This design was run with a modified .lib file in place of the original IHP SG13G2 PDK's. Gate delays, capacitances and power were changed (see the excerpt below), so these are not the results of the original IHP SG13G2. The PDK's .lef, .gds and wire RC files are unchanged.

==> config.mk <==
export PLATFORM = ihp-sg13g2
export DESIGN_NAME = weave_pick_sequencer
export DESIGN_NICKNAME = d
export VERILOG_FILES = /design/src/rtl/weave_pkg.sv /design/src/rtl/weave_rotl.sv /design/src/rtl/weave_pick_sequencer.sv
export SDC_FILE = /design/constraint.sdc
export NUM_CORES = 1
export LEC_CHECK = 0
export ABC_AREA = 0
export BUFFER_PORTS_ARGS = -buffer_cell sg13g2_buf_2
export CAP_MARGIN = 20
export CORE_ASPECT_RATIO = 1.4
export CORE_UTILIZATION = 25
export DETAILED_ROUTE_END_ITERATION = 10
export GPL_ROUTABILITY_DRIVEN = 0
export HOLD_SLACK_MARGIN = 0.02
export LIB_FILES = /design/modified/sg13g2_stdcell_typ_1p20V_25C.lib
export PLACE_DENSITY_LB_ADDON = 0.2
export SLEW_MARGIN = 20
export SYNTH_ARGS = -nofsm -noshare
export SYNTH_HDL_FRONTEND = slang
export SYNTH_HIERARCHICAL = 1
export SYNTH_SLANG_ARGS = --single-unit
==> constraint.sdc <==
create_clock -name clk -period 1.3 [get_ports clk]
set_input_delay 0.26 -clock clk [delete_from_list [all_inputs] [get_ports clk]]
set_output_delay 0.26 -clock clk [all_outputs]
set_load 0.05 [all_outputs]
==> src/rtl/weave_pkg.sv <==
// -----------------------------------------------------------------------------
// weave_pkg
// Shared types and constants for the weave pick sequencer.
//   weave_e   : weave type selected by cfg_weave (plain / twill / satin / custom)
//   state_e   : sequencer FSM states (idle / pick / done)
//   BASE_*    : 8-bit base lift masks for the built-in weave types
//   weave_base: helper returning the 8-bit base mask for a weave type
// -----------------------------------------------------------------------------
package weave_pkg;

  typedef enum logic [1:0] {
    WEAVE_PLAIN  = 2'd0,
    WEAVE_TWILL  = 2'd1,
    WEAVE_SATIN  = 2'd2,
    WEAVE_CUSTOM = 2'd3
  } weave_e;

  typedef enum logic [1:0] {
    ST_IDLE = 2'd0,
    ST_PICK = 2'd1,
    ST_DONE = 2'd2
  } state_e;

  localparam logic [7:0] BASE_PLAIN = 8'h55;
  localparam logic [7:0] BASE_TWILL = 8'h33;
  localparam logic [7:0] BASE_SATIN = 8'h01;

  // Base mask for a weave type; custom passes the user mask through.
  function automatic logic [7:0] weave_base(input weave_e weave, input logic [7:0] custom);
    logic [7:0] base;
    case (weave)
      WEAVE_PLAIN:  base = BASE_PLAIN;
      WEAVE_TWILL:  base = BASE_TWILL;
      WEAVE_SATIN:  base = BASE_SATIN;
      WEAVE_CUSTOM: base = custom;
      default:      base = 8'h00;
    endcase
    return base;
  endfunction

endpackage

==> src/rtl/weave_rotl.sv <==
// -----------------------------------------------------------------------------
// weave_rotl
// Combinational WARPS-bit barrel rotate-left.
//   data_in  in  WARPS   value to rotate
//   offset   in  OFF_W   rotate amount, expected in 0..WARPS-1
//   data_out out WARPS   data_in rotated left by offset
// -----------------------------------------------------------------------------
module weave_rotl
  import weave_pkg::*;
#(
  parameter int WARPS = 8,
  parameter int OFF_W = $clog2(WARPS)
) (
  input  logic [WARPS-1:0] data_in,
  input  logic [OFF_W-1:0] offset,
  output logic [WARPS-1:0] data_out
);

  logic [2*WARPS-1:0] dbl_s;

  // Shift a doubled copy left; the upper half is the rotated word.
  always_comb begin
    dbl_s    = {data_in, data_in} << offset;
    data_out = dbl_s[2*WARPS-1:WARPS];
  end

endmodule

==> src/rtl/weave_pick_sequencer.sv <==
// -----------------------------------------------------------------------------
// weave_pick_sequencer
// Sequences the picks of a woven pattern, emitting one warp-lift mask per pick.
// Configuration is latched on start; each pick mask is the base mask rotated
// left by a running offset that advances by cfg_shift (mod WARPS) per transfer.
//   clk, rst    single clock, synchronous active-high reset
//   start/abort begin a repeat (IDLE only) / cancel the current repeat
//   cfg_*       weave type, custom base, per-pick shift, picks per repeat
//   lift_mask   registered mask of the current pick, qualified by lift_valid
//   lift_ready  downstream accept; transfer = lift_valid & lift_ready
//   pick_idx    0-based index of the current pick
//   busy/done   busy in PICK and DONE; done pulses once per completed repeat
// -----------------------------------------------------------------------------
module weave_pick_sequencer
  import weave_pkg::*;
#(
  parameter int WARPS = 8,
  parameter int ROW_W = 4
) (
  input  logic             clk,
  input  logic             rst,
  input  logic             start,
  input  logic             abort,
  input  logic [1:0]       cfg_weave,
  input  logic [WARPS-1:0] cfg_custom,
  input  logic [2:0]       cfg_shift,
  input  logic [ROW_W-1:0] cfg_rows,
  output logic [WARPS-1:0] lift_mask,
  output logic             lift_valid,
  input  logic             lift_ready,
  output logic [ROW_W-1:0] pick_idx,
  output logic             busy,
  output logic             done
);

  localparam int OFF_W = $clog2(WARPS);

  state_e             state_r;
  logic [WARPS-1:0]   base_r;
  logic [OFF_W-1:0]   shift_r;
  logic [ROW_W-1:0]   last_r;
  logic [OFF_W-1:0]   offset_r;

  logic [WARPS-1:0]   cfg_base_s;
  logic [OFF_W-1:0]   cfg_shift_mod_s;
  logic [OFF_W:0]     offset_sum_s;
  logic [OFF_W-1:0]   offset_nxt_s;
  logic [WARPS-1:0]   rot_base_s;
  logic [OFF_W-1:0]   rot_offset_s;
  logic [WARPS-1:0]   rot_mask_s;
  logic               xfer_s;

  assign xfer_s = lift_valid & lift_ready;

  // Base mask and shift (reduced mod WARPS) derived from the live config inputs.
  always_comb begin
    cfg_base_s      = WARPS'(weave_base(weave_e'(cfg_weave), 8'(cfg_custom)));
    cfg_shift_mod_s = OFF_W'(int'(cfg_shift) % WARPS);
    if (weave_e'(cfg_weave) == WEAVE_CUSTOM) begin
      cfg_base_s = cfg_custom;
    end else begin
      cfg_base_s = cfg_base_s;
    end
  end

  // Next rotation offset: running sum of the shift, wrapped modulo WARPS.
  always_comb begin
    offset_sum_s = {1'b0, offset_r} + {1'b0, shift_r};
    if (offset_sum_s >= (OFF_W+1)'(WARPS)) begin
      offset_nxt_s = OFF_W'(offset_sum_s - (OFF_W+1)'(WARPS));
    end else begin
      offset_nxt_s = offset_sum_s[OFF_W-1:0];
    end
  end

  // Rotator operands: fresh config at start of a repeat, latched config afterwards.
  always_comb begin
    rot_base_s   = base_r;
    rot_offset_s = offset_nxt_s;
    if (state_r == ST_IDLE) begin
      rot_base_s   = cfg_base_s;
      rot_offset_s = {OFF_W{1'b0}};
    end else begin
      rot_base_s   = base_r;
      rot_offset_s = offset_nxt_s;
    end
  end

  weave_rotl #(
    .WARPS (WARPS),
    .OFF_W (OFF_W)
  ) u_rotl (
    .data_in  (rot_base_s),
    .offset   (rot_offset_s),
    .data_out (rot_mask_s)
  );

  // Sequencer FSM with config latch, offset accumulator and registered outputs.
  always_ff @(posedge clk) begin
    if (rst) begin
      state_r    <= ST_IDLE;
      base_r     <= {WARPS{1'b0}};
      shift_r    <= {OFF_W{1'b0}};
      last_r     <= {ROW_W{1'b0}};
      offset_r   <= {OFF_W{1'b0}};
      lift_mask  <= {WARPS{1'b0}};
      lift_valid <= 1'b0;
      pick_idx   <= {ROW_W{1'b0}};
      busy       <= 1'b0;
      done       <= 1'b0;
    end else begin
      done <= 1'b0;
      case (state_r)
        ST_IDLE: begin
          pick_idx <= {ROW_W{1'b0}};
          if (abort) begin
            state_r <= ST_IDLE;
          end else if (start) begin
            base_r     <= cfg_base_s;
            shift_r    <= cfg_shift_mod_s;
            // rows==0 wraps to all-ones, i.e. a full 2**ROW_W repeat.
            last_r     <= cfg_rows - {{(ROW_W-1){1'b0}}, 1'b1};
            offset_r   <= {OFF_W{1'b0}};
            lift_mask  <= rot_mask_s;
            lift_valid <= 1'b1;
            busy       <= 1'b1;
            state_r    <= ST_PICK;
          end else begin
            state_r <= ST_IDLE;
          end
        end
        ST_PICK: begin
          if (abort) begin
            lift_valid <= 1'b0;
            lift_mask  <= {WARPS{1'b0}};
            pick_idx   <= {ROW_W{1'b0}};
            busy       <= 1'b0;
            state_r    <= ST_IDLE;
          end else if (xfer_s) begin
            if (pick_idx == last_r) begin
              lift_valid <= 1'b0;
              lift_mask  <= {WARPS{1'b0}};
              done       <= 1'b1;
              state_r    <= ST_DONE;
            end else begin
              offset_r  <= offset_nxt_s;
              lift_mask <= rot_mask_s;
              pick_idx  <= pick_idx + {{(ROW_W-1){1'b0}}, 1'b1};
              state_r   <= ST_PICK;
            end
          end else begin
            state_r <= ST_PICK;
          end
        end
        ST_DONE: begin
          pick_idx <= {ROW_W{1'b0}};
          busy     <= 1'b0;
          state_r  <= ST_IDLE;
        end
        default: begin
          lift_valid <= 1'b0;
          lift_mask  <= {WARPS{1'b0}};
          pick_idx   <= {ROW_W{1'b0}};
          busy       <= 1'b0;
          state_r    <= ST_IDLE;
        end
      endcase
    end
  end

endmodule

==> ihp-sg13g2_excerpts/config.mk <==
# Excerpt of ihp-sg13g2/config.mk
# A value set with ?= is a default, which the design's own settings replace.
export DONT_USE_CELLS += \
sg13g2_lgcp_1 \
sg13g2_sighold \
sg13g2_slgcp_1 \
sg13g2_dfrbp_2
export IO_PLACER_V ?= Metal2
export IO_PLACER_H ?= Metal3
export MIN_ROUTING_LAYER    ?= Metal2
export MAX_ROUTING_LAYER    ?= Metal5
==> ihp-sg13g2_excerpts/tech.lef <==
# Excerpt of ihp-sg13g2/lef/sg13g2_tech.lef
LAYER Metal1
  TYPE ROUTING ;
  DIRECTION HORIZONTAL ;
  PITCH 0.42 ;
  WIDTH 0.16 ;
END Metal1
LAYER Metal2
  TYPE ROUTING ;
  DIRECTION VERTICAL ;
  PITCH 0.48 ;
  WIDTH 0.20 ;
END Metal2
LAYER Metal3
  TYPE ROUTING ;
  DIRECTION HORIZONTAL ;
  PITCH 0.42 ;
  WIDTH 0.20 ;
END Metal3
LAYER Metal4
  TYPE ROUTING ;
  DIRECTION VERTICAL ;
  PITCH 0.48 ;
  WIDTH 0.20 ;
END Metal4
LAYER Metal5
  TYPE ROUTING ;
  DIRECTION HORIZONTAL ;
  PITCH 0.42 ;
  WIDTH 0.20 ;
END Metal5
# Excerpt of ihp-sg13g2/lef/sg13g2_stdcell.lef
SITE CoreSite
  CLASS CORE ;
  SIZE 0.48 BY 3.78 ;
END CoreSite
==> ihp-sg13g2_excerpts/setRC.tcl <==
# Excerpt of ihp-sg13g2/setRC.tcl
# kohm/um and pF/um, for estimates until the routed wires are extracted.
set_layer_rc -layer Metal2 -resistance 2.53519E-03 -capacitance 1.69121E-04
set_layer_rc -layer Metal3 -resistance 1.54329E-03 -capacitance 1.82832E-04
set_layer_rc -layer Metal4 -resistance 6.31424E-04 -capacitance 1.66454E-04
set_layer_rc -layer Metal5 -resistance 6.84051E-04 -capacitance 8.57431E-05
set_wire_rc -signal -resistance 2.07259E-03 -capacitance 1.73072E-04
set_wire_rc -clock -resistance 2.48603E-03 -capacitance 1.44812E-04
==> ihp-sg13g2_excerpts/modified/cells.lib <==
/* modified .lib (not the original values) */
/* An excerpt, not the whole library; the values are the modified ones that the flow read. Cells:
   for some kinds of gate, the type with the most instances after synthesis of run 1. It also covers
   part of the worst setup path after synthesis of run 1. Delay tables are given for some arcs of
   that path, cut to the rows and columns near its slews and loads. The other tables are samples,
   cut to their first index points. Other cells, attributes and tables are omitted. */
/* /design/modified/sg13g2_stdcell_typ_1p20V_25C.lib (modified) */
library (sg13g2_stdcell_typ_1p20V_25C) {
  delay_model : table_lookup;
  capacitive_load_unit (1,pf);
  leakage_power_unit : "1pW";
  time_unit : "1ns";
  voltage_unit : "1V";
  nom_voltage : 1.2;
  power_lut_template (POWER_7x7ds1) {
    variable_1 : input_transition_time;
    variable_2 : total_output_net_capacitance;
  }
  lu_table_template (TIMING_DELAY_7x7ds1) {
    variable_1 : input_net_transition;
    variable_2 : total_output_net_capacitance;
  }
  power_lut_template (passive_POWER_7x1ds1) {
    variable_1 : input_transition_time;
  }
  cell (sg13g2_a21oi_1) {
    area : 9.072;
    cell_leakage_power : 113.332;
    pin (Y) {
      direction : "output";
      function : "!((A1*A2)+B1)";
      timing () {
        related_pin : "A1";
        timing_sense : negative_unate;
        timing_type : combinational;
        cell_rise (TIMING_DELAY_7x7ds1) {
          index_1 ("0.0186, 0.0966, 0.174");
          index_2 ("0.001, 0.0234, 0.039");
          values ( \
            "0.0347135, 0.13224, 0.198865", \
            "0.0537594, 0.15626, 0.223198", \
            "0.0641851, 0.176454, 0.244244" \
          );
        }
      }
      internal_power () {
        related_pin : "B1";
        rise_power (POWER_7x7ds1) {
          index_1 ("0.0186, 0.0966");
          index_2 ("0.001, 0.0234, 0.039");
          values ( \
            "0.00156539, 0.00187772, 0.00184891", \
            "0.0015239, 0.00170401, 0.00173753" \
          );
        }
      }
    }
    pin (A1) {
      direction : "input";
      capacitance : 0.00343587;
    }
    pin (A2) {
      direction : "input";
      capacitance : 0.00347642;
    }
    pin (B1) {
      direction : "input";
      capacitance : 0.00328125;
    }
  }
  cell (sg13g2_and2_1) {
    area : 9.072;
    cell_leakage_power : 181.645;
    pin (X) {
      direction : "output";
      function : "(A*B)";
      timing () {
        related_pin : "B";
        timing_sense : positive_unate;
        timing_type : combinational;
        cell_rise (TIMING_DELAY_7x7ds1) {
          index_1 ("0.0186, 0.0966");
          index_2 ("0.001, 0.0234, 0.039");
          values ( \
            "0.0496051, 0.0977949, 0.128308", \
            "0.0712474, 0.11999, 0.150542" \
          );
        }
      }
    }
    pin (A) {
      direction : "input";
      capacitance : 0.0022883;
    }
    pin (B) {
      direction : "input";
      capacitance : 0.00228251;
    }
  }
  cell (sg13g2_buf_1) {
    area : 7.2576;
    cell_leakage_power : 113.627;
    pin (X) {
      direction : "output";
      function : "A";
      timing () {
        related_pin : "A";
        timing_sense : positive_unate;
        timing_type : combinational;
        cell_rise (TIMING_DELAY_7x7ds1) {
          index_1 ("0.0186, 0.0966");
          index_2 ("0.001, 0.0234, 0.039");
          values ( \
            "0.05318, 0.123387, 0.170013", \
            "0.0887825, 0.159674, 0.206376" \
          );
        }
      }
    }
    pin (A) {
      direction : "input";
      capacitance : 0.00174281;
    }
  }
  cell (sg13g2_dfrbpq_1) {
    area : 48.9888;
    cell_leakage_power : 581.988;
    pin (Q) {
      direction : "output";
      function : "IQ";
      timing () {
        related_pin : "CLK";
        timing_sense : non_unate;
        timing_type : rising_edge;
        cell_rise (TIMING_DELAY_7x7ds1) {
          index_1 ("0.0186, 0.0966, 0.174");
          index_2 ("0.001, 0.0234, 0.039");
          values ( \
            "0.0953503, 0.135149, 0.161572", \
            "0.118269, 0.158418, 0.184912", \
            "0.133927, 0.174003, 0.200489" \
          );
        }
      }
    }
    pin (CLK) {
      direction : "input";
      capacitance : 0.00315744;
      internal_power () {
        rise_power (passive_POWER_7x1ds1) {
          index_1 ("0.0186, 0.0966");
          values ( \
            "0.0102735, 0.00991427" \
          );
        }
      }
    }
    pin (D) {
      direction : "input";
      capacitance : 0.00161837;
    }
    pin (RESET_B) {
      direction : "input";
      capacitance : 0.00579879;
    }
    ff (IQ,IQN) {
      clear : "RESET_B'";
      clocked_on : "CLK";
      next_state : "D";
    }
  }
  cell (sg13g2_inv_1) {
    area : 5.4432;
    cell_leakage_power : 88.2045;
    pin (Y) {
      direction : "output";
      function : "!(A)";
      timing () {
        related_pin : "A";
        timing_sense : negative_unate;
        timing_type : combinational;
        cell_rise (TIMING_DELAY_7x7ds1) {
          index_1 ("0.0186, 0.0966, 0.174");
          index_2 ("0.001, 0.0234");
          values ( \
            "0.0148066, 0.0611258", \
            "0.02868, 0.0917129", \
            "0.0356107, 0.115942" \
          );
        }
      }
    }
    pin (A) {
      direction : "input";
      capacitance : 0.00223661;
    }
  }
  cell (sg13g2_mux2_1) {
    area : 18.144;
    cell_leakage_power : 347.338;
    pin (X) {
      direction : "output";
      function : "(!S*A0)+(S*A1)";
    }
    pin (A0) {
      direction : "input";
      capacitance : 0.00208541;
    }
    pin (A1) {
      direction : "input";
      capacitance : 0.00216346;
    }
    pin (S) {
      direction : "input";
      capacitance : 0.00378773;
    }
  }
  cell (sg13g2_mux4_1) {
    area : 38.1024;
    pin (X) {
      direction : "output";
      function : "(A0*(!S0*!S1))+(A1*(S0*!S1))+(A2*(!S0*S1))+(A3*(S0*S1))";
      timing () {
        related_pin : "A3";
        timing_sense : positive_unate;
        timing_type : combinational;
        cell_fall (TIMING_DELAY_7x7ds1) {
          index_1 ("0.0186, 0.0966, 0.174");
          index_2 ("0.001, 0.0234, 0.039");
          values ( \
            "0.118436, 0.174288, 0.201916", \
            "0.139537, 0.195292, 0.223098", \
            "0.156731, 0.212862, 0.240544" \
          );
        }
      }
    }
    pin (A0) {
      direction : "input";
      capacitance : 0.0020868;
    }
    pin (A1) {
      direction : "input";
      capacitance : 0.00206981;
    }
    pin (A2) {
      direction : "input";
      capacitance : 0.00208579;
    }
    pin (A3) {
      direction : "input";
      capacitance : 0.00213211;
    }
    pin (S0) {
      direction : "input";
      capacitance : 0.00618659;
    }
    pin (S1) {
      direction : "input";
      capacitance : 0.00376354;
    }
  }
  cell (sg13g2_nand2_1) {
    area : 7.2576;
    cell_leakage_power : 112.931;
    pin (Y) {
      direction : "output";
      function : "!(A*B)";
      timing () {
        related_pin : "A";
        timing_sense : negative_unate;
        timing_type : combinational;
        cell_rise (TIMING_DELAY_7x7ds1) {
          index_1 ("0.0186, 0.0966, 0.174");
          index_2 ("0.001, 0.0234");
          values ( \
            "0.0140852, 0.0538534", \
            "0.0270975, 0.0802981", \
            "0.0335912, 0.101251" \
          );
        }
      }
    }
    pin (A) {
      direction : "input";
      capacitance : 0.00239532;
    }
    pin (B) {
      direction : "input";
      capacitance : 0.00247184;
    }
  }
  cell (sg13g2_nor2_1) {
    area : 7.2576;
    cell_leakage_power : 85.4112;
    pin (Y) {
      direction : "output";
      function : "!(A+B)";
      internal_power () {
        related_pin : "B";
        rise_power (POWER_7x7ds1) {
          index_1 ("0.0186, 0.0966");
          index_2 ("0.001, 0.0234");
          values ( \
            "0.00161027, 0.00191146", \
            "0.00155014, 0.00172886" \
          );
        }
      }
    }
    pin (A) {
      direction : "input";
      capacitance : 0.00276702;
    }
    pin (B) {
      direction : "input";
      capacitance : 0.00265634;
    }
  }
  cell (sg13g2_nor2b_1) {
    area : 9.072;
    pin (Y) {
      direction : "output";
      function : "!(A+!B_N)";
      timing () {
        related_pin : "B_N";
        timing_sense : positive_unate;
        timing_type : combinational;
        cell_rise (TIMING_DELAY_7x7ds1) {
          index_1 ("0.0186, 0.0966");
          index_2 ("0.001, 0.0234");
          values ( \
            "0.069015, 0.195071", \
            "0.101212, 0.227506" \
          );
        }
      }
    }
    pin (A) {
      direction : "input";
      capacitance : 0.00266037;
    }
    pin (B_N) {
      direction : "input";
      capacitance : 0.002062;
    }
  }
  cell (sg13g2_o21ai_1) {
    area : 9.072;
    cell_leakage_power : 219.087;
    pin (Y) {
      direction : "output";
      function : "!((A1+A2)*B1)";
      timing () {
        related_pin : "A2";
        timing_sense : negative_unate;
        timing_type : combinational;
        cell_fall (TIMING_DELAY_7x7ds1) {
          index_1 ("0.0186, 0.0966");
          index_2 ("0.001, 0.0234, 0.039");
          values ( \
            "0.0432546, 0.14704, 0.217646", \
            "0.0688222, 0.185615, 0.257133" \
          );
        }
      }
    }
    pin (A1) {
      direction : "input";
      capacitance : 0.00262981;
    }
    pin (A2) {
      direction : "input";
      capacitance : 0.00260567;
    }
    pin (B1) {
      direction : "input";
      capacitance : 0.00250351;
    }
  }
  cell (sg13g2_or2_1) {
    area : 9.072;
    cell_leakage_power : 167.747;
    pin (X) {
      direction : "output";
      function : "(A+B)";
      timing () {
        related_pin : "A";
        timing_sense : positive_unate;
        timing_type : combinational;
        cell_rise (TIMING_DELAY_7x7ds1) {
          index_1 ("0.0186, 0.0966");
          index_2 ("0.001, 0.0234, 0.039");
          values ( \
            "0.0445297, 0.0966494, 0.130961", \
            "0.073889, 0.126422, 0.160776" \
          );
        }
      }
    }
    pin (A) {
      direction : "input";
      capacitance : 0.00232062;
    }
    pin (B) {
      direction : "input";
      capacitance : 0.00215929;
    }
  }
  cell (sg13g2_tiehi) {
    area : 7.2576;
    cell_leakage_power : 77.2279;
    pin (L_HI) {
      direction : "output";
      function : "1";
    }
  }
  cell (sg13g2_xnor2_1) {
    area : 14.5152;
    cell_leakage_power : 194.767;
    pin (Y) {
      direction : "output";
      function : "!(A^B)";
      timing () {
        related_pin : "A";
        timing_sense : non_unate;
        timing_type : combinational;
        cell_rise (TIMING_DELAY_7x7ds1) {
          index_1 ("0.0186, 0.0966");
          index_2 ("0.001, 0.0234, 0.039");
          values ( \
            "0.0456927, 0.156589, 0.232131", \
            "0.0688278, 0.18361, 0.259458" \
          );
        }
      }
    }
    pin (A) {
      direction : "input";
      capacitance : 0.00477852;
    }
    pin (B) {
      direction : "input";
      capacitance : 0.00432506;
    }
  }
}
(results with the modified .lib)
# Word level (Yosys, flattened, before mapping)
# Index checks and enable logic that the tools add are counted.
[totals] output_inout_bits=15 elab_cells=79 ff_bits=35
[classes] shifts=1 n_eq_ne=14 n_reduce_logical=11 magnitude_cmp=1 bitwise=6 n_mux=32 add_sub_neg=4
[ops] cell="$mux 8" n=7
[ops] cell="$pmux 8 s3" n=2
[ops] cell="$mux 3" n=7
[ops] cell="$shl 16x3->16" n=1
[ops] cell="$ne 2x2->1 const B" n=6
[ops] cell="$mux 1" n=9
[ops] cell="$eq 2x2->1 const B" n=3
[ops] cell="$mux 2" n=3
[ops] cell="$ne 3x3->1 const B" n=2
[ops] cell="$pmux 3 s2" n=1
[ops] cell="$reduce_and 3->1" n=2
[ops] cell="$reduce_and 6->1" n=1
[ops] cell="$not 1->1" n=5
[ops] cell="$reduce_and 5->1" n=1
[ops] cell="$add 3x3->4" n=1
[ops] cell="$add 4x1->4 const B" n=1
[ops] cell="$eq 2x1->1 const B" n=2
[ops] cell="$eq 4x4->1" n=1
[ops] cell="$ge 4x4->1 const B" n=1
[ops] cell="$logic_not 2->1" n=2
[ops] cell="$pmux 2 s2" n=1
[ops] cell="$reduce_and 4->1" n=1
[ops] cell="$reduce_or 4->1" n=1
[ops] cell="$sub 4x1->4 const B" n=1
[ops] cell="7 further kinds" n=7

# Depth between registers and ports, before layout
# Gate-level depths: netlist of run 1.
[logic_depth] ltp_word=9 depth_mapped=8

# Modules after synthesis
# Netlist of run 1, hierarchy kept.
[modules_own_cells] mod="weave_pick_sequencer" area_per_inst_um2=3380.2 seq_area_each_um2=1714.6 cells_per_inst=213 n_inst=1
[modules_own_cells] mod="weave_rotl" area_per_inst_um2=528.0 seq_area_each_um2=0.0 cells_per_inst=19 n_inst=1

# Worst setup path before layout of run 1
# OpenSTA, ideal clock, no wires.
[synth_timing] path_kind="in2reg" start="input cfg_weave[0]" end="register lift_mask[5]" setup_time_ns=0.070 arrival_time_ns=0.959 required_ns=1.230 path_stages=8 n_path_buf=1 setup_slack_ns=0.270 cell_sequence="and2_1 -> buf_1 -> nor2b_1 -> o21ai_1 -> mux2_2 -> mux4_1 -> mux2_1 -> and2_1"
[synth_via] elab_cells_between_ends=14
[synth_rtl] item="start: declaration" line_no="weave_pick_sequencer.sv:24" text="input logic [1:0] cfg_weave,"
[synth_rtl] item="$eq 2x2->1 *" line_no="weave_pkg.sv:31, weave_pick_sequencer.sv:59"
[synth_rtl] item="$mux 8 *" line_no="weave_pick_sequencer.sv:59" text="if (weave_e'(cfg_weave) == WEAVE_CUSTOM) begin"
[synth_rtl] item="$mux 8 *" line_no="weave_pick_sequencer.sv:80" text="if (state_r == ST_IDLE) begin"
[synth_rtl] item="net rot_base_s[0]" line_no="weave_pick_sequencer.sv:48" text="logic [WARPS-1:0] rot_base_s;"
[synth_rtl] item="$shl 16x3->16 *" line_no="weave_rotl.sv:23" text="dbl_s = {data_in, data_in} << offset;"
[synth_rtl] item="net rot_mask_s[5]" line_no="weave_pick_sequencer.sv:50" text="logic [WARPS-1:0] rot_mask_s;"
[synth_rtl] item="$mux 8" line_no="weave_pick_sequencer.sv:140" text="if (pick_idx == last_r) begin"
[synth_rtl] item="$mux 8" line_no="weave_pick_sequencer.sv:139" text="end else if (xfer_s) begin"
[synth_rtl] item="$mux 8" line_no="weave_pick_sequencer.sv:133" text="if (abort) begin"
[synth_rtl] item="$pmux 8 s3 *" line_no="weave_pick_sequencer.sv:113" text="case (state_r)"
[synth_rtl] item="end signal: assignment" line_no="weave_pick_sequencer.sv:135" text="lift_mask <= {WARPS{1'b0}};"
[synth_rtl] item="end signal: assignment" line_no="weave_pick_sequencer.sv:142" text="lift_mask <= {WARPS{1'b0}};"
[synth_rtl] item="end signal: assignment" line_no="weave_pick_sequencer.sv:147" text="lift_mask <= rot_mask_s;"
[synth_rtl] item="end: declaration" line_no="weave_pick_sequencer.sv:28" text="output logic [WARPS-1:0] lift_mask,"
# The timed path passes the listed nets; every way through them passes the cells marked *. The select of a mux whose other input is x is not followed.
# A chain may end at the register's enable or synchronous reset.

# Worst setup path after layout of run 1
[layout_timing] start="register shift_r[1]" end="register lift_mask[2]"
[layout_via] elab_chain_cells=9 elab_cells_between_ends=12
[layout_rtl] item="start: declaration" line_no="weave_pick_sequencer.sv:40" text="logic [OFF_W-1:0] shift_r;"
[layout_rtl] item="start signal: assignment" line_no="weave_pick_sequencer.sv:103" text="shift_r <= {OFF_W{1'b0}};"
[layout_rtl] item="start signal: assignment" line_no="weave_pick_sequencer.sv:120" text="shift_r <= cfg_shift_mod_s;"
[layout_rtl] item="$add 3x3->4 *" line_no="weave_pick_sequencer.sv:68" text="offset_sum_s = {1'b0, offset_r} + {1'b0, shift_r};"
[layout_rtl] item="$ge 4x4->1 / $sub 3x1->3 (equally long branches)" line_no="weave_pick_sequencer.sv:69, weave_pick_sequencer.sv:70"
[layout_rtl] item="$mux 3 *" line_no="weave_pick_sequencer.sv:69" text="if (offset_sum_s >= (OFF_W+1)'(WARPS)) begin"
[layout_rtl] item="$mux 3 *" line_no="weave_pick_sequencer.sv:80"
[layout_rtl] item="net rot_offset_s[1]" line_no="weave_pick_sequencer.sv:49" text="logic [OFF_W-1:0] rot_offset_s;"
[layout_rtl] item="$shl 16x3->16 *" line_no="weave_rotl.sv:23"
[layout_rtl] item="net rot_mask_s[2]" line_no="weave_pick_sequencer.sv:50"
[layout_rtl] item="$mux 8" line_no="weave_pick_sequencer.sv:140"
[layout_rtl] item="$mux 8" line_no="weave_pick_sequencer.sv:139"
[layout_rtl] item="$mux 8" line_no="weave_pick_sequencer.sv:133"
[layout_rtl] item="$pmux 8 s3 *" line_no="weave_pick_sequencer.sv:113"
# Marks and branches as above.

# The excerpt's cells in the synthesized netlist of run 1
[synth_cell_usage] cell_type="dfrbpq_1" n=35 total_area_um2=1714.6
[synth_cell_usage] cell_type="nor2_1" n=30 total_area_um2=217.7
[synth_cell_usage] cell_type="nand2_1" n=26 total_area_um2=188.7
[synth_cell_usage] cell_type="a21oi_1" n=22 total_area_um2=199.6
[synth_cell_usage] cell_type="o21ai_1" n=17 total_area_um2=154.2
[synth_cell_usage] cell_type="and2_1" n=12 total_area_um2=108.9
[synth_cell_usage] cell_type="inv_1" n=11 total_area_um2=59.9
[synth_cell_usage] cell_type="mux2_1" n=9 total_area_um2=163.3
[synth_cell_usage] cell_type="xnor2_1" n=9 total_area_um2=130.6
[synth_cell_usage] cell_type="mux4_1" n=8 total_area_um2=304.8
[synth_cell_usage] cell_type="buf_1" n=6 total_area_um2=43.5
[synth_cell_usage] cell_type="nor2b_1" n=4 total_area_um2=36.3
[synth_cell_usage] cell_type="or2_1" n=2 total_area_um2=18.1
[synth_cell_usage] cell_type="tiehi" n=1 total_area_um2=7.3
[synth_cell_usage] cell_type="types not in the excerpt (14)" n=40 total_area_um2=560.6
[synth_cell_usage] cell_type="total" n=232 total_area_um2=3908.2

# Slew, load and delay along the worst setup path after synthesis of run 1
# OpenSTA, ideal clock, no wires.
[synth_launch] path_kind="in2reg" port_arrival_ns=0.2600
[synth_arcs] cell_type="and2_1" arc="B to X" edges="rise to rise" in_slew_ns=0.0000 fanout=1 load_pF=0.0018 cell_delay_ns=0.0461
[synth_arcs] cell_type="buf_1" arc="A to X" edges="rise to rise" in_slew_ns=0.0149 fanout=7 load_pF=0.0195 cell_delay_ns=0.1093
[synth_arcs] cell_type="nor2b_1" arc="B_N to Y" edges="rise to rise" in_slew_ns=0.0941 fanout=2 load_pF=0.0055 cell_delay_ns=0.1255
[synth_arcs] cell_type="o21ai_1" arc="A2 to Y" edges="rise to fall" in_slew_ns=0.0620 fanout=2 load_pF=0.0042 cell_delay_ns=0.0732
[synth_arcs] cell_type="mux2_2" arc="A0 to X" edges="fall to fall" in_slew_ns=0.0612 fanout=4 load_pF=0.0082 cell_delay_ns=0.1031
[synth_arcs] cell_type="mux4_1" arc="A3 to X" edges="fall to fall" in_slew_ns=0.0310 fanout=1 load_pF=0.0021 cell_delay_ns=0.1246
[synth_arcs] cell_type="mux2_1" arc="A1 to X" edges="fall to fall" in_slew_ns=0.0250 fanout=1 load_pF=0.0022 cell_delay_ns=0.0716
[synth_arcs] cell_type="and2_1" arc="B to X" edges="fall to fall" in_slew_ns=0.0240 fanout=1 load_pF=0.0016 cell_delay_ns=0.0459
[synth_capture] arrival_time_ns=0.9594 required_ns=1.2298 setup_slack_ns=0.2705

(results with the modified .lib)
==> results.yml, run 1 <==
status:
  status: "finished, final reports clean"
final_layout:
  final_nets: 337
  diodes: 0
  area_growth_pct: 21.17
  fillers: 1008
  layout-drive-gt1-share: 0.1950
  final_util: 0.3136
min_path:
  min_delay_path_depth: 2
  min_path_type: "reg2reg"
sta:
  tns_ps: 0
  fmax_ghz: 0.9349
  fin_hold_ws_ps: 180.5
  setup_ws_ps: 230.4
  tightest_slew_ps: 344.2
  drv_fanout: 0
  slew_headroom: 0.8627
  slew_viol_final: 0
  rsz0062_at_grt: "no"
  setup_viol: 0
  fin_worst_skew_ps: 3.533
  finalCritPeriodShare: 0.8228
  hold_violations: 0
  min_period_ps: 1070
synth:
  syn_area_um2: 3908
  yosysTopAreaCellShare: 0.4387
  yosysMostFrequentCell: "dfrbpq_1"
  synth_top_area_cell: "dfrbpq_1"
  yosys.cell_types.count: 28
  yosysWarnings: 4
  synth-seq-area-share: 0.4387
  synth.area.top_cells: "dfrbpq_1 (44%), mux4_1 (7.8%), nor2_1 (5.6%)"
  synth.avg_cell_area_um2: 16.85
  synthCells: 232
  ys.flop_type: "dfrbpq_1"
  synth-seq-cells: 35
  synthTopCellsByCount: "dfrbpq_1 (35), nor2_1 (30), nand2_1 (26), a21oi_1 (22), o21ai_1 (17)"
global_routing:
  grt_use_total: 0.04097
  grt_first_pass_wirelength_um: 11320
  overflow: 0
  grt_pass1_vias: 1779
  antenna_found_initial: 0
  grt_start_max_net_pins: 9
power:
  p_leak_uw: 0.8752
  power_per_cell_area_nw_per_um2: 542.9
  irDropWorstVdd_mv: 5.398
route:
  vias_per_cell: 5.324
  via_count: 1693
  ant_nets: 0
  wirelength_um: 7054
  wl_metal3_um: 2876
  avgRoutedWirePerCell_um: 22.18
  drtPass1Iterations: 4
  first_iter_violations: 47
  drc: 0
  wl_metal2_um: 4120
  routed-wl-metal4_um: 57
worst_setup_path:
  crit_fanout: 8
  path_class: "reg2reg"
  cp.required_ps: 1410
  ff2ff_path_depth: 7
  endpoint_kind: "register"
  startpoint_type: "register"
  worstPathArrival_ps: 1180
clock_network:
  cts_sinks: 35
  clkLatencyLatePin_ps: 180
  cts_htree_levels: 3
  cts_root_buf: "buf_8"
  cts_setup_buffers: 0
  cts_inserted_buffers: 9
  ctsHoldBuffers: 0
  clkTransAtPathRegs_ps: 30
  cts_buffer_depth: 2
  cts_tree: "built"
  post_cts_resized: 0
floorplan:
  ios: 37
  tap_cells: 0
  die_y_um: 182.9
  core_um2: 15100
  rows: 38
  initial_core_util: 0.2588
  fp.dieW_um: 140.7
  die_area_um2: 25730
place:
  dpl.hpwl_um: 5669
  portBuffers: 36
  preCtsSetupSlack_ps: 178.8
flow_run:
  max_cap_viol_count: 0
[cell families (layout without fill, tap and decap cells)]
kind of cell	Yosys count	in the layout	share of synthesized area
other	1	35	0.001857
buffers and inverters	22	74	0.04735
and+or+nand+nor	94	94	0.2015
AOI/OAI and AO/OA	40	40	0.09424
xor gates and xnor gates	15	15	0.05571
muxes	25	25	0.1606
DFF	35	35	0.4387
[layout by cell type (no fill, tap or decap), drive strengths merged]
master,instances
a21oi,23
and2,12
buf,63
dfrbpq,35
inv,11
mux2,17
mux4,8
nand2,26
nand2b,1
nand3,4
nand3b,3
nor2,31
nor2b,5
nor3,7
nor4,2
o21ai,17
or2,2
or4,1
tiehi,35
xnor2,9
xor2,6
[where the power goes]
part           internal [µW]  switching (µW)  total, µW
logic                   84.1             146        230
clock network            613             310        923
registers               1400            15.1       1420
[critical path: stages, from the launching register on]
cell and delay, ps:
dfrbpq_1 120, xnor2_1 80, xnor2_1 100, nor2_1 260
mux2_2 180, mux4_1 140, mux2_1 80, and2_1 50
[flip-flops by register name, indices dropped and copies added, names as in the netlist]
name	count
done	1
last_r	4
pick_idx	4
base_r	8
lift_mask	8
shift_r	3
busy	1
state_r	2
offset_r	3
lift_valid	1
[per-stage QoR]
step | instance area [µm²] | std cells | total power (µW)
6_report | 4736 | 318 | 2571
5_1_grt | 4736 | 318 | 2682
4_1_cts | 4736 | 318 | 2598
3_5_place_dp | 4451 | 304 | 1663
3_3_place_gp | 4451 | 304 | 1662
2_1_floorplan | 4155 | 266 | 1584
[final cells by class]
class	count	area, µm²	share of cell area
Inverter	11	59.88	0.01264
Multi-Input combinational cell	174	2001	0.4226
Clock buffer	14	284.9	0.06015
Tie cell	35	254.0	0.05364
Sequential cell	35	1715	0.3621
Timing Repair Buffer	49	420.9	0.08889
[layer usage]
metal,up-vias,track usage,share of wire
Metal2,725,0.1122,0.58
Metal1,956,-,-
Metal3,12,0.05786,0.41
Metal5,-,0,0
Metal4,0,0,0.0081
[worst paths after layout]
kind | start | endpoint | slack (ps)
hold reg to reg | base_r[3] | base_r[3] | 180
setup / recovery | shift_r[1] | lift_mask[2] | 230
setup reg to reg | shift_r[1] | lift_mask[2] | 230
hold / removal | base_r[3] | base_r[3] | 180
No activity file was read; power rests on OpenSTA's default activity.
==> run 2: changes to the inputs <==
- clock period: 1.3 -> 1.1 ns (I/O delays scaled with it)
(results with the modified .lib)
==> run 2 against run 1 <==
Non-clock buffer count increased by 4. Count of clock-buffer cells in the layout unchanged. Critical path depth did not move. Utilization grew 0.24 points. First-iteration DRC count rose by 21%. Clock power grew 18%. Critical path type unchanged.
==> results.yml, run 2 (synthesized netlist as in run 1, its figures left out) <==
status:
  status: "finished, final reports clean"
worst_setup_path:
  path_class: "reg2reg"
  startpoint_type: "register"
  endpoint_kind: "register"
  cpMaxStageDelayCell: "o21ai_1"
  worstPathArrival_ps: 1100
  ff2ff_path_depth: 7
  crit_chain: "or2_1 > buf_2 > o21ai_1 > mux2_2 > mux4_1 > mux2_1 > and2_1"
  crit_fanout: 8
  cpPeakStageDelay_ps: 160
  cp.required_ps: 1200
clock_network:
  cts_htree_levels: 3
  clkTransAtPathRegs_ps: 30
  cts_root_buf: "buf_8"
  ctsHoldBuffers: 0
  cts_sinks: 35
  clkLatencyLatePin_ps: 170
  cts_inserted_buffers: 9
  cts_setup_buffers: 0
  cts_tree: "built"
  cts_buffer_depth: 2
  post_cts_resized: 0
route:
  drc: 0
  routed-wl-metal4_um: 45
  first_iter_violations: 57
  vias_per_cell: 5.270
  wirelength_um: 7143
  drtPass1Iterations: 4
  wl_metal2_um: 4216
  ant_nets: 0
  avgRoutedWirePerCell_um: 22.18
  wl_metal3_um: 2873
  via_count: 1697
final_layout:
  final_cell_mix: "buf_2 (40), dfrbpq_1 (35), tiehi (35)"
  area_growth_pct: 22.10
  final_nets: 341
  final_common_cell: "buf_2"
  fillers: 1035
  largest_registers: "base_r: 8 flops, lift_mask: 8 flops"
  regArea_um2: 1715
  layout-drive-gt1-share: 0.2050
  multiInputGateArea_um2: 2001
  diodes: 0
power:
  power_per_cell_area_nw_per_um2: 636.5
  irDropWorstVdd_mv: 4.038
  p_leak_uw: 0.8670
floorplan:
  tap_cells: 0
  die_area_um2: 25730
  core_um2: 15100
  initial_core_util: 0.2588
  rows: 38
  die_y_um: 182.9
  fp.dieW_um: 140.7
  ios: 37
sta:
  drv_fanout: 0
  slew_headroom: 0.8962
  fmax_ghz: 1.006
  min_period_ps: 994.1
  rsz0062_at_grt: "no"
  fin_hold_ws_ps: 178.2
  slew_viol_final: 0
  tightest_slew_ps: 260.2
  finalCritPeriodShare: 0.9038
  fin_worst_skew_ps: 3.041
  tns_ps: 0
  setup_viol: 0
  hold_violations: 0
global_routing:
  metal2_usage: 0.1102
  grt.metal3_usage: 0.05979
  grt_use_metal4: 0
  grt_first_pass_wirelength_um: 11550
  grt_use_total: 0.04109
  antenna_found_initial: 0
  top_usage_layer: "Metal2"
  grt_start_max_net_pins: 9
  grt_pass1_vias: 1813
  overflow: 0
min_path:
  min_delay_path_depth: 2
  min_path_type: "reg2reg"
flow_run:
  max_cap_viol_count: 0
place:
  dpl.hpwl_um: 5864
  portBuffers: 36
==> run 2: cell types whose count changed in the layout (fill, tap and decap cells not counted) <==
cell	before	now
buf_2	36	40
==> run 2: layout make-up <==
cell class	instances	area share
multi-input cells	174	0.4194
flip-flops and latches	35	0.3593
repair buffers	53	0.09582
clock buffers	14	0.05970
tie cells	35	0.05323
inverters	11	0.01255
==> run 2: worst max-delay path, delay by kind of cell, from the launching register on <==
| kind | cells | cell delay, ps |
|---|---|---|
| buffers and inverters | 1 | 130 |
| AO/OA/AOI/OAI | 1 | 160 |
| multiplexers | 3 | 290 |
| AND/OR/NAND/NOR | 2 | 200 |
| flip-flops | 1 | 130 |
==> run 2: final timing paths <==
check,startpoint,to,slack (ps)
setup / recovery,state_r[1],lift_mask[3],110
setup reg to reg,state_r[1],lift_mask[3],110
hold / removal,busy,busy,180
hold reg to reg,busy,busy,180
==> run 2: metrics by stage <==
step	std cells	power, µW	util	worst slack [ps]	cell area [µm²]
after floorplan	266	1872	-	110.5	4155
after CTS	322	3073	0.3160	109.2	4772
after detailed placement	308	1971	0.2972	45.77	4487
after global routing	322	3168	0.3160	28.06	4772
final	322	3037	0.3160	105.9	4772
after global placement	308	1969	0.2972	56.44	4487
==> run 2: metal layers <==
| metal | vias up | part of all wire |
|---|---|---|
| Metal5 | - | 0.00098 |
| Metal4 | 2 | 0.0063 |
| Metal3 | 10 | 0.40 |
| Metal2 | 717 | 0.59 |
| Metal1 | 968 | - |
==> run 2: power by group <==
part           switching (µW)  internal, µW  total (µW)
Combinational             175           103         278
Clock                     360           724        1090
Sequential               16.7          1660        1670
